**src/rtl/x_delay_line_meas.sv**
```systemverilog
// Delay-line edge-position meter: decodes each snapshot, accumulates min/max/avg/saturation per window.
// Define X_DELAY_LINE_MEAS_BUBBLE_EN for the bubble-tolerant popcount decoder (default: priority encoder).
module x_delay_line_meas #(
   parameter  int unsigned WIDTH    = 32,
   parameter  int unsigned WIN_LOG2 = 8,
   parameter  int unsigned WARMUP   = 4,
   localparam int unsigned PW       = $clog2(WIDTH + 1),
   localparam int unsigned SATW     = WIN_LOG2 + 1
) (
   input  logic             i_clk,
   input  logic             i_rst,
   input  logic [WIDTH-1:0] i_data,
   input  logic             i_clear,
   output logic [PW-1:0]    o_pos,
   output logic [PW-1:0]    o_min,
   output logic [PW-1:0]    o_max,
   output logic [PW-1:0]    o_avg,
   output logic [SATW-1:0]  o_sat_cnt,
   output logic             o_valid
);

   localparam int unsigned SW    = PW + WIN_LOG2;
   localparam int unsigned WCW   = $clog2(WARMUP + 1);
   localparam int unsigned CW    = (WIN_LOG2 > WCW) ? WIN_LOG2 : WCW;
   localparam int unsigned LAST  = (1 << WIN_LOG2) - 1;

   typedef enum logic {WARM, ACCUM} state_e;

   state_e          state_q;
   logic [CW-1:0]   cnt_q;
   logic            pos_vld_q;
   logic [PW-1:0]   pos_q, pos_d;
   logic [PW-1:0]   min_q, min_d, max_q, max_d, avg_d;
   logic [SW-1:0]   sum_q, sum_d;
   logic [SATW-1:0] sat_q, sat_d;
   logic [PW-1:0]   omin_q, omax_q, oavg_q;
   logic [SATW-1:0] osat_q;
   logic            valid_q;

   // Edge position relative to this period's launch value i_data[0]
   always_comb begin
      pos_d = PW'(WIDTH);
`ifdef X_DELAY_LINE_MEAS_BUBBLE_EN
      pos_d = '0;
      for (int i = 0; i < int'(WIDTH); i++)
         pos_d = pos_d + PW'(i_data[i] == i_data[0]);
`else
      for (int i = int'(WIDTH) - 1; i >= 1; i--)
         if (i_data[i] != i_data[0]) pos_d = PW'(i);
`endif
   end

   // Accumulators with the current registered position folded in
   always_comb begin
      min_d = (pos_q < min_q) ? pos_q : min_q;
      max_d = (pos_q > max_q) ? pos_q : max_q;
      sum_d = sum_q + SW'(pos_q);
      sat_d = sat_q + SATW'(pos_q == PW'(WIDTH));
      avg_d = PW'(sum_d >> WIN_LOG2);
   end

   // Measurement FSM; consumes o_pos one cycle after its i_data sample
   always_ff @(posedge i_clk or posedge i_rst) begin
      if (i_rst) begin
         state_q   <= WARM;
         cnt_q     <= '0;
         pos_vld_q <= 1'b0;
         pos_q     <= '0;
         min_q     <= PW'(WIDTH);
         max_q     <= '0;
         sum_q     <= '0;
         sat_q     <= '0;
         omin_q    <= '0;
         omax_q    <= '0;
         oavg_q    <= '0;
         osat_q    <= '0;
         valid_q   <= 1'b0;
      end else begin
         pos_q     <= pos_d;
         pos_vld_q <= 1'b1;
         valid_q   <= 1'b0;
         if (i_clear) begin
            // Also drops the sample already in o_pos so warmup counts only post-clear data
            state_q   <= WARM;
            cnt_q     <= '0;
            pos_vld_q <= 1'b0;
         end else if (pos_vld_q) begin
            case (state_q)
               WARM: begin
                  if (cnt_q == CW'(WARMUP - 1)) begin
                     state_q <= ACCUM;
                     cnt_q   <= '0;
                     min_q   <= PW'(WIDTH);
                     max_q   <= '0;
                     sum_q   <= '0;
                     sat_q   <= '0;
                  end else begin
                     cnt_q <= cnt_q + CW'(1);
                  end
               end
               ACCUM: begin
                  if (cnt_q == CW'(LAST)) begin
                     omin_q  <= min_d;
                     omax_q  <= max_d;
                     oavg_q  <= avg_d;
                     osat_q  <= sat_d;
                     valid_q <= 1'b1;
                     cnt_q   <= '0;
                     min_q   <= PW'(WIDTH);
                     max_q   <= '0;
                     sum_q   <= '0;
                     sat_q   <= '0;
                  end else begin
                     cnt_q <= cnt_q + CW'(1);
                     min_q <= min_d;
                     max_q <= max_d;
                     sum_q <= sum_d;
                     sat_q <= sat_d;
                  end
               end
               default: state_q <= WARM;
            endcase
         end
      end
   end

   assign o_pos     = pos_q;
   assign o_min     = omin_q;
   assign o_max     = omax_q;
   assign o_avg     = oavg_q;
   assign o_sat_cnt = osat_q;
   assign o_valid   = valid_q;

endmodule

```
**config.mk**
```make
export PLATFORM = asap7
export DESIGN_NAME = x_delay_line_meas
export DESIGN_NICKNAME = d
export VERILOG_FILES = /design/src/rtl/x_delay_line_meas.sv
export SDC_FILE = /design/constraint.sdc
export NUM_CORES = 1
export LEC_CHECK = 0
export BUFFER_PORTS_ARGS = -buffer_cell BUFx2_ASAP7_75t_R
export CAP_MARGIN = 10
export CORE_MARGIN = 1
export CORE_UTILIZATION = 34
export CORNER = BC
export DETAILED_ROUTE_END_ITERATION = 8
export GPL_TIMING_DRIVEN = 1
export SLEW_MARGIN = 20
export SYNTH_ARGS = -nofsm -noshare
export SYNTH_HDL_FRONTEND = slang
export SYNTH_SLANG_ARGS = --single-unit
```
**constraint.sdc**
```tcl
# times in ps, capacitances in fF
create_clock -name i_clk -period 460 [get_ports i_clk]
set_clock_uncertainty 5 [all_clocks]
set_input_delay 23 -clock i_clk [delete_from_list [all_inputs] [get_ports i_clk]]
set_output_delay 23 -clock i_clk [all_outputs]
set_load 0.5 [all_outputs]
```
==> impl_table.tex, run 1 <==
\begin{tabular}{lr}
\hline
Metric & Value \\
\hline
\multicolumn{2}{l}{\textbf{Outcome}} \\
Outcome & finished with violations \\
Violations in the final reports & hold timing \\
\multicolumn{2}{l}{\textbf{Cells and area}} \\
NumNets Final & 735 \\
Most common cell after layout, fill and taps aside & INVx1\_ASAP7\_75t\_R \\
Number of diodes added for antenna fixing & 0 \\
Area growth from synthesis to final layout & 16.3\% \\
Commonest non-fill, non-tap cells in the layout & INVx1\_ASAP7\_75t\_R, DFFASRHQNx1\_ASAP7\_75t\_R, TIEHIx1\_ASAP7\_75t\_R \\
Non-filler cells in the finished layout & 805 \\
Share of final-layout standard cells stronger than drive strength 1 & 27.0\% \\
\multicolumn{2}{l}{\textbf{Worst setup path}} \\
Endpoint of the worst register-to-register path & o\_avg[5] \\
Critical path depth in cells & 12 \\
Startpoint of the most critical setup path & sum\_q[0] \\
Startpoint Class & flop \\
Worst path max stage delay & 51 ps \\
Startpoint of the lowest-slack register-to-register path & sum\_q[0] \\
Cell-by-cell listing of the critical path & OR2x4 -> FAx1 -> FAx1 -> FAx1 -> FAx1 -> MAJx2 -> OR3x1 -> OR3x1 -> OR3x1 -> OR2x2 -> XOR2x2 -> AO21x1 \\
Worst endpoint data arrival time & 429 ps \\
Classification of the worst setup path & reg2reg \\
Worst R2R Setup Slack & 60 ps \\
Required time of the worst setup path & 489 ps \\
Combined buffer and inverter count along the critical path & 0 \\
Critical path's top delay family & simple AND/OR/NAND/NOR gates \\
Most used cell, CP & FAx1\_ASAP7\_75t\_R \\
Worst Reg2Reg Path Length in Cells & 12 \\
Worst Setup End Kind & flop \\
Maximum fanout encountered on the critical timing path & 6 \\
Worst setup path endpoint & o\_avg[5] \\
Standard cell with the maximum stage delay on the critical path & DFFASRHQNx1\_ASAP7\_75t\_R \\
\multicolumn{2}{l}{\textbf{Global route}} \\
Total GRT Usage & 6.13\% \\
First-pass GRT wire length & 2270 um \\
Largest net degree at the start of global routing & 58 \\
Via count of the first global-routing pass & 4990 \\
Global route overflow & 0 \\
\multicolumn{2}{l}{\textbf{Logic synthesis}} \\
Flops \& latches, synth & 79 \\
Average cell area after synthesis & 0.131 um2 \\
Syn. warnings & 1 \\
Main synth FF type & DFFASRHQNx1\_ASAP7\_75t\_R \\
Post-synthesis cell type count & 42 \\
Synthesized instance count & 554 \\
Post-synthesis cell area & 72.8 um2 \\
Sequential area share after synthesis & 41.1\% \\
Synth async-reset ratio & 100\% \\
\multicolumn{2}{l}{\textbf{STA}} \\
Number of hold violations in the final report & 2 \\
Post-layout min period & 400 ps \\
Fmax & 2500 MHz \\
Hold Slack & -2.10 ps \\
Setup\_tns & 0 ps \\
Number of endpoints failing setup at the final stage & 0 \\
Ratio of final minimum period to clock period & 87.1\% \\
Slew @ Worst Pin & 225 ps \\
RSZ-0062 raised after global routing & false \\
Worst slew margin & 29.6\% \\
Count of final max-slew check failures & 0 \\
\multicolumn{2}{l}{\textbf{Flow run}} \\
Maximum capacitance violations & 0 \\
\multicolumn{2}{l}{\textbf{Clock network}} \\
Latest clock arrival within the worst-skew pair & 47 ps \\
Clock root buffer master & BUFx4\_ASAP7\_75t\_R \\
Clock edge transition at the registers on the reported setup and hold paths & 16 ps \\
Number of clock sinks & 79 \\
Count of H-tree levels built during CTS & 3 \\
Number of buffers inserted to repair setup after CTS & 0 \\
Maximum count of clock buffers along a single path & 2 \\
Number of instances resized during post-cts repair & 0 \\
Clock tree from TritonCTS & done \\
Number of clock buffers inserted by TritonCTS & 9 \\
CTS Hold Bufs & 4 \\
\multicolumn{2}{l}{\textbf{Drt}} \\
Total length of routed M3 wires & 671 um \\
M2 layer wirelength in the final routing & 539 um \\
Via count & 5268 \\
Remaining antenna violation count after routing & 0 \\
Remaining DRCs & 0 \\
Total length of routed M4 wires & 101 um \\
Length of the first detailed-routing pass in iterations & 4 \\
Vias per Instance & 6.54 \\
Total wire length after detailed routing & 1360 um \\
1st-iter DRT viols & 61 \\
Per-cell routed wire length & 1.68 um \\
\multicolumn{2}{l}{\textbf{Floorplanning}} \\
Die Footprint & 277 um2 \\
Floorplan die width & 16.6 um \\
Boundary pin count & 69 \\
Std-Cell Core Area & 209 um2 \\
Die Span Y & 16.6 um \\
Cell Rows & 53 \\
Starting utilization of the core area & 34.9\% \\
\multicolumn{2}{l}{\textbf{Min path}} \\
Class of the tightest hold or removal check & in2async \\
\multicolumn{2}{l}{\textbf{Place}} \\
Number of cells after detailed placement & 787 \\
Dpl hpwl & 986 um \\
Number of input and output port buffers inserted & 68 \\
Routability cong. & 0.530 \\
\multicolumn{2}{l}{\textbf{Power}} \\
Worst voltage drop across the vdd grid & 1.59 mV \\
Static leakage & 42.4 nW \\
Total power density per cell area & 6290 nW/um2 \\
Total design power & 0.532 mW \\
\hline
\end{tabular}
synthesized netlist by cell type (8+ instances only):
cell type	number	area (um2)
AO21x1_ASAP7_75t_R	63	5.51
BUFx2_ASAP7_75t_R	16	1.17
INVx1_ASAP7_75t_R	94	4.11
AND3x1_ASAP7_75t_R	45	3.94
AO22x1_ASAP7_75t_R	17	2.23
OA211x2_ASAP7_75t_R	8	0.933
OR3x1_ASAP7_75t_R	18	1.57
OAI21x1_ASAP7_75t_R	26	3.03
AOI21x1_ASAP7_75t_R	10	1.17
OR2x2_ASAP7_75t_R	8	0.700
AND2x2_ASAP7_75t_R	17	1.49
XOR2x2_ASAP7_75t_R	8	1.28
NAND2x1_ASAP7_75t_R	19	1.66
DFFASRHQNx1_ASAP7_75t_R	79	29.9
NOR2x1_ASAP7_75t_R	34	2.97
OA21x2_ASAP7_75t_R	32	3.27
MAJx2_ASAP7_75t_R	10	1.31
worst reg2reg max path, stage delays in order, from the launching register on:
cell and delay, ps:
DFFASRHQNx1_ASAP7_75t_R 51, OR2x4_ASAP7_75t_R 29, FAx1_ASAP7_75t_R 21, FAx1_ASAP7_75t_R 25
FAx1_ASAP7_75t_R 27, FAx1_ASAP7_75t_R 27, MAJx2_ASAP7_75t_R 30, OR3x1_ASAP7_75t_R 33
OR3x1_ASAP7_75t_R 37, OR3x1_ASAP7_75t_R 36, OR2x2_ASAP7_75t_R 27, XOR2x2_ASAP7_75t_R 26
AO21x1_ASAP7_75t_R 13
layout make-up:
class,count,area [um2]
clock buffer,14,1.65
multi-input combinational,357,36.8
tie,79,3.46
sequential,79,29.9
tap,106,3.09
timing repair buffer,75,5.51
fill,1087,124
inverter,95,4.20
cells by family after synthesis:
| group | synth area share (%) |
|---|---|
| compound gates | 25.0 |
| xor+xnor | 2.22 |
| fa+ha+maj | 2.92 |
| buf+inv | 8.25 |
| flops | 41.1 |
| other cells | 0.0601 |
| simple gates | 20.4 |
state kept, by name, summed over array words and instances (netlist names):
signal     count
o_pos          6
pos_vld_q      1
sum_q         14
o_sat_cnt      9
cnt_q          8
sat_q          9
state_q        1
o_avg          6
o_min          6
max_q          6
min_q          6
o_valid        1
o_max          6
per-stage QoR:
step | area, um2 | setup slack [ps] | utilization (%)
after floorplan | 76.2 | 73.9 | -
after global placement | 82.7 | 69.4 | 39.7
after detailed placement | 82.7 | 64.6 | 39.7
after CTS | 84.7 | 61.0 | 40.6
after global routing | 84.7 | 50.1 | 40.6
final | 84.7 | 59.5 | 40.6
worst min-delay path by stage:
stage                 start        end
floorplan           i_clear   cnt_q[2]
global placement    i_clear   cnt_q[2]
detailed placement  i_clear   cnt_q[2]
CTS                 i_clear  pos_vld_q
global route        i_clear   cnt_q[2]
finish                i_rst   cnt_q[5]
power by group:
group          total, mW  internal (mW)  switching, mW
combinational      0.143         0.0699         0.0735
clock              0.169         0.0862         0.0829
sequential         0.220          0.199         0.0205
total              0.532          0.355          0.177
layer usage:
metal / vias to the layer above / part of all wire (%) / global-route usage [%]
M7: - / 0 / 0
M6: 0 / 0 / 0
M5: 0 / 3.2 / 2.26
M4: 39 / 7.5 / 1.67
M3: 225 / 50 / 12.0
M2: 2943 / 40 / 14.1
M1: 2061 / - / -
Power figures use the tool's default switching activity.
==> run 2, diff against run 1 <==
Settings changed: HOLD_SLACK_MARGIN set to 8.0.
==> impl_table.tex, run 2 (synthesis results as in run 1) <==
\begin{tabular}{lr}
\hline
Metric & Value \\
\hline
\multicolumn{2}{l}{\textbf{Worst setup path}} \\
Worst R2R Setup Slack & 60 ps (about the same) \\
Worst Reg2Reg Path Length in Cells & 12 (unchanged) \\
Maximum fanout encountered on the critical timing path & 6 (unchanged) \\
Startpoint Class & flop \\
Startpoint of the lowest-slack register-to-register path & sum\_q[0] \\
Endpoint of the worst register-to-register path & o\_avg[5] \\
Required time of the worst setup path & 489 ps (about the same) \\
Worst Setup End Kind & flop \\
Classification of the worst setup path & reg2reg \\
Worst endpoint data arrival time & 429 ps (about the same) \\
Startpoint of the most critical setup path & sum\_q[0] \\
Worst setup path endpoint & o\_avg[5] \\
\multicolumn{2}{l}{\textbf{STA}} \\
Fmax & 2500 MHz (about the same) \\
Ratio of final minimum period to clock period & 87.0\% (about the same) \\
Post-layout min period & 400 ps (-0.0460 ps) \\
Setup\_tns & 0 ps (unchanged) \\
Count of final max-slew check failures & 0 (unchanged) \\
RSZ-0062 raised after global routing & false \\
Number of hold violations in the final report & 2 (unchanged) \\
Slew @ Worst Pin & 221 ps (-4.21 ps) \\
Number of endpoints failing setup at the final stage & 0 (unchanged) \\
Hold Slack & -1.46 ps (+0.636 ps) \\
Worst slew margin & 30.9\% (+1.3 points) \\
\multicolumn{2}{l}{\textbf{Floorplanning}} \\
Boundary pin count & 69 (unchanged) \\
Floorplan die width & 16.6 um (unchanged) \\
Die Footprint & 277 um2 (unchanged) \\
Starting utilization of the core area & 34.9\% (unchanged) \\
Cell Rows & 53 (unchanged) \\
Std-Cell Core Area & 209 um2 (unchanged) \\
Die Span Y & 16.6 um (unchanged) \\
\multicolumn{2}{l}{\textbf{Clock network}} \\
Number of clock sinks & 79 (unchanged) \\
Number of buffers inserted to repair setup after CTS & 0 (unchanged) \\
Clock edge transition at the registers on the reported setup and hold paths & 16 ps (about the same) \\
Latest clock arrival within the worst-skew pair & 47 ps (about the same) \\
Maximum count of clock buffers along a single path & 2 (unchanged) \\
Clock root buffer master & BUFx4\_ASAP7\_75t\_R \\
Clock tree from TritonCTS & done \\
Number of clock buffers inserted by TritonCTS & 9 (unchanged) \\
Number of instances resized during post-cts repair & 0 (unchanged) \\
Count of H-tree levels built during CTS & 3 (unchanged) \\
\multicolumn{2}{l}{\textbf{Cells and area}} \\
Share of final-layout standard cells stronger than drive strength 1 & 27.7\% (+0.62 points) \\
Area of combinational cells with multiple inputs & 36.8 um2 (unchanged) \\
Fill count & 1090 (+0.28\%) \\
Number of flip-flops under the largest register name & 14 (unchanged) \\
Number of diodes added for antenna fixing & 0 (unchanged) \\
Commonest non-fill, non-tap cells in the layout & INVx1\_ASAP7\_75t\_R, BUFx2\_ASAP7\_75t\_R, DFFASRHQNx1\_ASAP7\_75t\_R, TIEHIx1\_ASAP7\_75t\_R, AO21x1\_ASAP7\_75t\_R \\
Register with the most flip-flops & sum\_q \\
FF+latch area & 29.9 um2 (unchanged) \\
Non-filler cells in the finished layout & 811 (+0.75\%) \\
Most common cell after layout, fill and taps aside & INVx1\_ASAP7\_75t\_R \\
Layout Utilization & 40.8\% (+0.21 points) \\
Area growth from synthesis to final layout & 16.9\% \\
NumNets Final & 741 (+0.82\%) \\
Total non-filler cell area in the finished layout & 85.1 um2 (+0.52\%) \\
\multicolumn{2}{l}{\textbf{Min path}} \\
Class of the tightest hold or removal check & in2async \\
\multicolumn{2}{l}{\textbf{Power}} \\
Static leakage & 42.7 nW (+0.70\%) \\
Worst voltage drop across the vdd grid & 1.59 mV (-0.18\%) \\
Combinational power share & 27.1\% (+0.2 points) \\
Total net switching power & 0.177 mW (+0.19\%) \\
Share of total power consumed by net switching & 33.2\% (about the same) \\
Clock network fraction of design power & 31.7\% (about the same) \\
Sequential Power Share & 41.2\% (about the same) \\
Total power density per cell area & 6270 nW/um2 (-0.27\%) \\
P\_int & 0.356 mW (+0.28\%) \\
\multicolumn{2}{l}{\textbf{Global route}} \\
Total GRT Usage & 6.15\% (+0.020 points) \\
Via count of the first global-routing pass & 5022 (+0.64\%) \\
Largest net degree at the start of global routing & 58 (unchanged) \\
Global route overflow & 0 (unchanged) \\
First-pass GRT wire length & 2280 um (+0.40\%) \\
\multicolumn{2}{l}{\textbf{Outcome}} \\
Violations in the final reports & hold timing \\
Outcome & finished with violations \\
\multicolumn{2}{l}{\textbf{Drt}} \\
Remaining DRCs & 0 (unchanged) \\
1st-iter DRT viols & 60 (-1.6\%) \\
Per-cell routed wire length & 1.68 um (-0.37\%) \\
Via count & 5277 (+0.17\%) \\
Total wire length after detailed routing & 1360 um (+0.37\%) \\
Remaining antenna violation count after routing & 0 (unchanged) \\
Length of the first detailed-routing pass in iterations & 4 (unchanged) \\
Vias per Instance & 6.51 (-0.57\%) \\
\multicolumn{2}{l}{\textbf{Place}} \\
Number of cells after detailed placement & 787 (unchanged) \\
Post-detailed-placement cell area & 82.7 um2 (unchanged) \\
Routability cong. & 0.530 (unchanged) \\
Number of input and output port buffers inserted & 68 (unchanged) \\
Dpl hpwl & 986 um (unchanged) \\
\multicolumn{2}{l}{\textbf{Flow run}} \\
Maximum capacitance violations & 0 (unchanged) \\
\hline
\end{tabular}
-- run 2: layout make-up --
cell class	count	area share [%]
Inverter	95	4.93
Multi-Input combinational cell	357	43.3
Tap cell	106	3.63
Sequential cell	79	35.2
Clock buffer	14	1.94
Timing Repair Buffer	81	6.99
Tie cell	79	4.06
-- run 2: layer usage --
metal | routed length, um | track usage, % | share of wire [%]
M7 | 0 | 0 | 0
M5 | 42 | 2.26 | 3.1
M6 | 0 | 0 | 0
M4 | 97 | 1.61 | 7.1
M2 | 541 | 14.2 | 40
M3 | 678 | 12.1 | 50
-- run 2: power groups by stage --
| stage | sequential (mW) | clock (mW) | combinational, mW |
|---|---|---|---|
| final | 0.220 | 0.169 | 0.145 |
| after CTS | 0.220 | 0.172 | 0.145 |
| after floorplan | 0.222 | 0 | 0.120 |
| after global routing | 0.221 | 0.179 | 0.153 |
| after global placement | 0.224 | 0 | 0.141 |
| after detailed placement | 0.225 | 0 | 0.142 |
-- run 2: metrics by stage --
| stage | setup WS (ps) | hold slack [ps] | power, mW |
|---|---|---|---|
| 2_1_floorplan | 73.9 | 12.0 | 0.341 |
| 3_3_place_gp | 69.4 | 29.5 | 0.365 |
| 3_5_place_dp | 64.6 | 30.6 | 0.367 |
| 4_1_cts | 61.0 | 8.09 | 0.537 |
| 5_1_grt | 50.1 | 8.67 | 0.553 |
| 6_report | 59.6 | -1.46 | 0.534 |
-- run 2: critical path, cell delays in order, from the launching register on --
cell and delay (ps):
DFFASRHQNx1_ASAP7_75t_R 51, OR2x4_ASAP7_75t_R 29, FAx1_ASAP7_75t_R 21, FAx1_ASAP7_75t_R 25
FAx1_ASAP7_75t_R 27, FAx1_ASAP7_75t_R 27, MAJx2_ASAP7_75t_R 30, OR3x1_ASAP7_75t_R 33
OR3x1_ASAP7_75t_R 37, OR3x1_ASAP7_75t_R 35, OR2x2_ASAP7_75t_R 26, XOR2x2_ASAP7_75t_R 25
AO21x1_ASAP7_75t_R 13
-- run 2: timing repair --
action                                 4_1_cts  5_1_grt
setup endpoints to repair                    0        0
hold buffers                                10        0
endpoints found under the hold margin        8        0
-- run 2: how the worst min path moves through the flow --
stage	start	end	slack, ps	depth (start not counted)
after floorplan	i_clear	cnt_q[2]	12	1
after global placement	i_clear	cnt_q[2]	29	2
after detailed placement	i_clear	cnt_q[2]	31	2
after CTS	i_data[3]	o_pos[2]	8	4
after global routing	i_data[3]	o_pos[2]	9	4
final	i_rst	cnt_q[5]	-1	2
==> run 3, diff against run 2 <==
Settings changed: CORE_UTILIZATION 34 to 44.
==> impl_table.tex, run 3 (synthesis results as in run 1) <==
\begin{tabular}{lr}
\hline
Metric & Value \\
\hline
\multicolumn{2}{l}{\textbf{Cells and area}} \\
Register with the most flip-flops & sum\_q \\
Share of final-layout standard cells stronger than drive strength 1 & 27.7\% (unchanged) \\
NumNets Final & 742 (+0.13\%) \\
Number of diodes added for antenna fixing & 0 (unchanged) \\
Number of flip-flops under the largest register name & 14 (unchanged) \\
Area growth from synthesis to final layout & 16.1\% \\
Commonest non-fill, non-tap cells in the layout & INVx1\_ASAP7\_75t\_R, BUFx2\_ASAP7\_75t\_R, DFFASRHQNx1\_ASAP7\_75t\_R, TIEHIx1\_ASAP7\_75t\_R, AO21x1\_ASAP7\_75t\_R \\
FF+latch area & 29.9 um2 (unchanged) \\
Most common cell after layout, fill and taps aside & INVx1\_ASAP7\_75t\_R \\
Area of combinational cells with multiple inputs & 36.8 um2 (unchanged) \\
Non-filler cells in the finished layout & 799 (-1.5\%) \\
Fill count & 908 (-17\%) \\
\multicolumn{2}{l}{\textbf{Clock network}} \\
Latest clock arrival within the worst-skew pair & 47 ps (about the same) \\
Count of H-tree levels built during CTS & 3 (unchanged) \\
Maximum count of clock buffers along a single path & 2 (unchanged) \\
Number of buffers inserted to repair setup after CTS & 0 (unchanged) \\
Clock edge transition at the registers on the reported setup and hold paths & 17 ps (about the same) \\
Clock tree from TritonCTS & done \\
Clock root buffer master & BUFx4\_ASAP7\_75t\_R \\
Number of instances resized during post-cts repair & 0 (unchanged) \\
Number of clock sinks & 79 (unchanged) \\
Number of clock buffers inserted by TritonCTS & 9 (unchanged) \\
\multicolumn{2}{l}{\textbf{Power}} \\
P\_int & 0.333 mW (-6.4\%) \\
Sequential Power Share & 43.0\% (+1.8 points) \\
Worst voltage drop across the vdd grid & 1.65 mV (+3.9\%) \\
Total power density per cell area & 6040 nW/um2 (-3.6\%) \\
Combinational power share & 28.3\% (+1.2 points) \\
Share of total power consumed by net switching & 34.7\% (+1.5 points) \\
Static leakage & 42.5 nW (-0.64\%) \\
Total design power & 0.511 mW (-4.3\%) \\
Total net switching power & 0.177 mW (about the same) \\
Clock network fraction of design power & 28.7\% (-3.0 points) \\
\multicolumn{2}{l}{\textbf{Flow run}} \\
Maximum capacitance violations & 0 (unchanged) \\
\multicolumn{2}{l}{\textbf{STA}} \\
Number of endpoints failing setup at the final stage & 0 (unchanged) \\
Setup\_tns & 0 ps (unchanged) \\
Worst slew margin & 40.1\% (+9.2 points) \\
RSZ-0062 raised after global routing & false \\
Count of final max-slew check failures & 0 (unchanged) \\
Ratio of final minimum period to clock period & 86.5\% (-0.54 points) \\
Post-layout min period & 398 ps (-2.49 ps) \\
Slew @ Worst Pin & 192 ps (-29.4 ps) \\
Hold Slack & 11.4 ps (+12.9 ps) \\
Worst setup slack after layout & 62.1 ps (+2.49 ps) \\
Number of hold violations in the final report & 0 (-2) \\
Fmax & 2510 MHz (+0.63\%) \\
\multicolumn{2}{l}{\textbf{Floorplanning}} \\
Cell Rows & 47 (-11\%) \\
Die Footprint & 221 um2 (-20\%) \\
Starting utilization of the core area & 44.8\% (+9.9 points) \\
Std-Cell Core Area & 162 um2 (-22\%) \\
Floorplan die width & 14.9 um (-11\%) \\
Boundary pin count & 69 (unchanged) \\
Die Span Y & 14.9 um (-11\%) \\
\multicolumn{2}{l}{\textbf{Worst setup path}} \\
Maximum fanout encountered on the critical timing path & 6 (unchanged) \\
Cell-by-cell listing of the critical path & OR2x4 -> FAx1 -> FAx1 -> FAx1 -> FAx1 -> MAJx2 -> OR3x1 -> OR3x1 -> OR3x1 -> OR2x2 -> XOR2x2 -> AO21x1 \\
Worst endpoint data arrival time & 426 ps (-3 ps) \\
Worst Setup End Kind & flop \\
Startpoint Class & flop \\
Standard cell with the maximum stage delay on the critical path & DFFASRHQNx1\_ASAP7\_75t\_R \\
Most used cell, CP & FAx1\_ASAP7\_75t\_R \\
Critical path's top delay family & simple AND/OR/NAND/NOR gates \\
Required time of the worst setup path & 489 ps (about the same) \\
Worst path max stage delay & 49 ps (about the same) \\
Classification of the worst setup path & reg2reg \\
Combined buffer and inverter count along the critical path & 0 (unchanged) \\
\multicolumn{2}{l}{\textbf{Outcome}} \\
Outcome & finished clean \\
\multicolumn{2}{l}{\textbf{Global route}} \\
First-pass GRT wire length & 2250 um (-1.3\%) \\
Via count of the first global-routing pass & 4897 (-2.5\%) \\
Global route overflow & 0 (unchanged) \\
Largest net degree at the start of global routing & 52 (-10\%) \\
Total GRT Usage & 7.62\% (+1.5 points) \\
\multicolumn{2}{l}{\textbf{Drt}} \\
Total length of routed M3 wires & 675 um (-0.44\%) \\
Remaining DRCs & 0 (unchanged) \\
Per-cell routed wire length & 1.70 um (+1.6\%) \\
Total wire length after detailed routing & 1360 um (about the same) \\
Max layer used & M5 \\
M2 layer wirelength in the final routing & 553 um (+2.2\%) \\
1st-iter DRT viols & 112 (+87\%) \\
Remaining antenna violation count after routing & 0 (unchanged) \\
Via count & 5321 (+0.83\%) \\
Vias per Instance & 6.66 (+2.3\%) \\
Length of the first detailed-routing pass in iterations & 3 (-1) \\
Total length of routed M4 wires & 83 um (-14\%) \\
\multicolumn{2}{l}{\textbf{Place}} \\
Number of input and output port buffers inserted & 68 (unchanged) \\
Worst setup slack after placement & 65.8 ps (+1.24 ps) \\
Dpl hpwl & 979 um (-0.72\%) \\
Routability cong. & 0.541 (+2.1\%) \\
Number of cells after detailed placement & 775 (-1.5\%) \\
\multicolumn{2}{l}{\textbf{Min path}} \\
Class of the tightest hold or removal check & in2reg \\
\hline
\end{tabular}
==> run 3: cell types whose count changed in the layout (fill, tap and decap cells not counted), sizes merged <==
cell,delta
BUF,-1
INV,+1
==> run 3: worst reg2reg max path: cells and delay by family (launching register included) <==
kind / cells / stage delay, ps
simple gates: 5 / 162
fa+ha+maj: 5 / 130
flops: 1 / 49
xor+xnor: 1 / 26
compound gates: 1 / 13
==> run 3: final timing paths <==
check	start	to	slack (ps)	cells past startpoint
max in group asynchronous	i_rst	sat_q[2]	351	4
hold reg to reg	sum_q[4]	sum_q[4]	34	1
min in group asynchronous	i_rst	o_min[3]	14	3
setup reg to reg	sum_q[0]	o_avg[5]	62	12
setup / recovery	sum_q[0]	o_avg[5]	62	12
hold / removal	i_data[3]	o_pos[2]	11	4
==> run 3: power groups by stage <==
| stage | logic [mW] | clock network (mW) | registers [mW] |
|---|---|---|---|
| CTS | 0.145 | 0.150 | 0.220 |
| detailed placement | 0.143 | 0 | 0.224 |
| floorplan | 0.120 | 0 | 0.222 |
| global placement | 0.142 | 0 | 0.224 |
| finish | 0.145 | 0.146 | 0.220 |
| global route | 0.153 | 0.156 | 0.221 |
==> run 3: layer usage <==
metal | global-route usage (%) | vias up
M7 | 0 | -
M6 | 0 | 0
M5 | 2.88 | 0
M4 | 1.90 | 48
M3 | 15.1 | 218
M2 | 17.3 | 2980
M1 | - | 2075
==> run 3: repair_timing <==
| item | CTS | global route |
|---|---|---|
| endpoints found under the setup margin | 0 | 0 |
| hold buffers | 10 | 1 |
| endpoints found under the hold margin | 7 | 1 |
==> run 3: metrics by stage <==
| step | utilization (%) | instance area, um2 |
|---|---|---|
| after detailed placement | 50.7 | 82.4 |
| after global routing | 52.0 | 84.5 |
| after CTS | 52.0 | 84.4 |
| after global placement | 50.7 | 82.4 |
| after floorplan | - | 76.2 |
| final | 52.0 | 84.5 |
==> run 3: cell type report <==
| class | count | share of cell area [%] |
|---|---|---|
| multi-input cells | 357 | 43.6 |
| flip-flops and latches | 79 | 35.4 |
| repair buffers | 82 | 7.13 |
| inverters | 95 | 4.97 |
| tie cells | 79 | 4.09 |
| well taps | 94 | 3.24 |
| clock buffers | 12 | 1.47 |
| clock inverters | 1 | 0.104 |
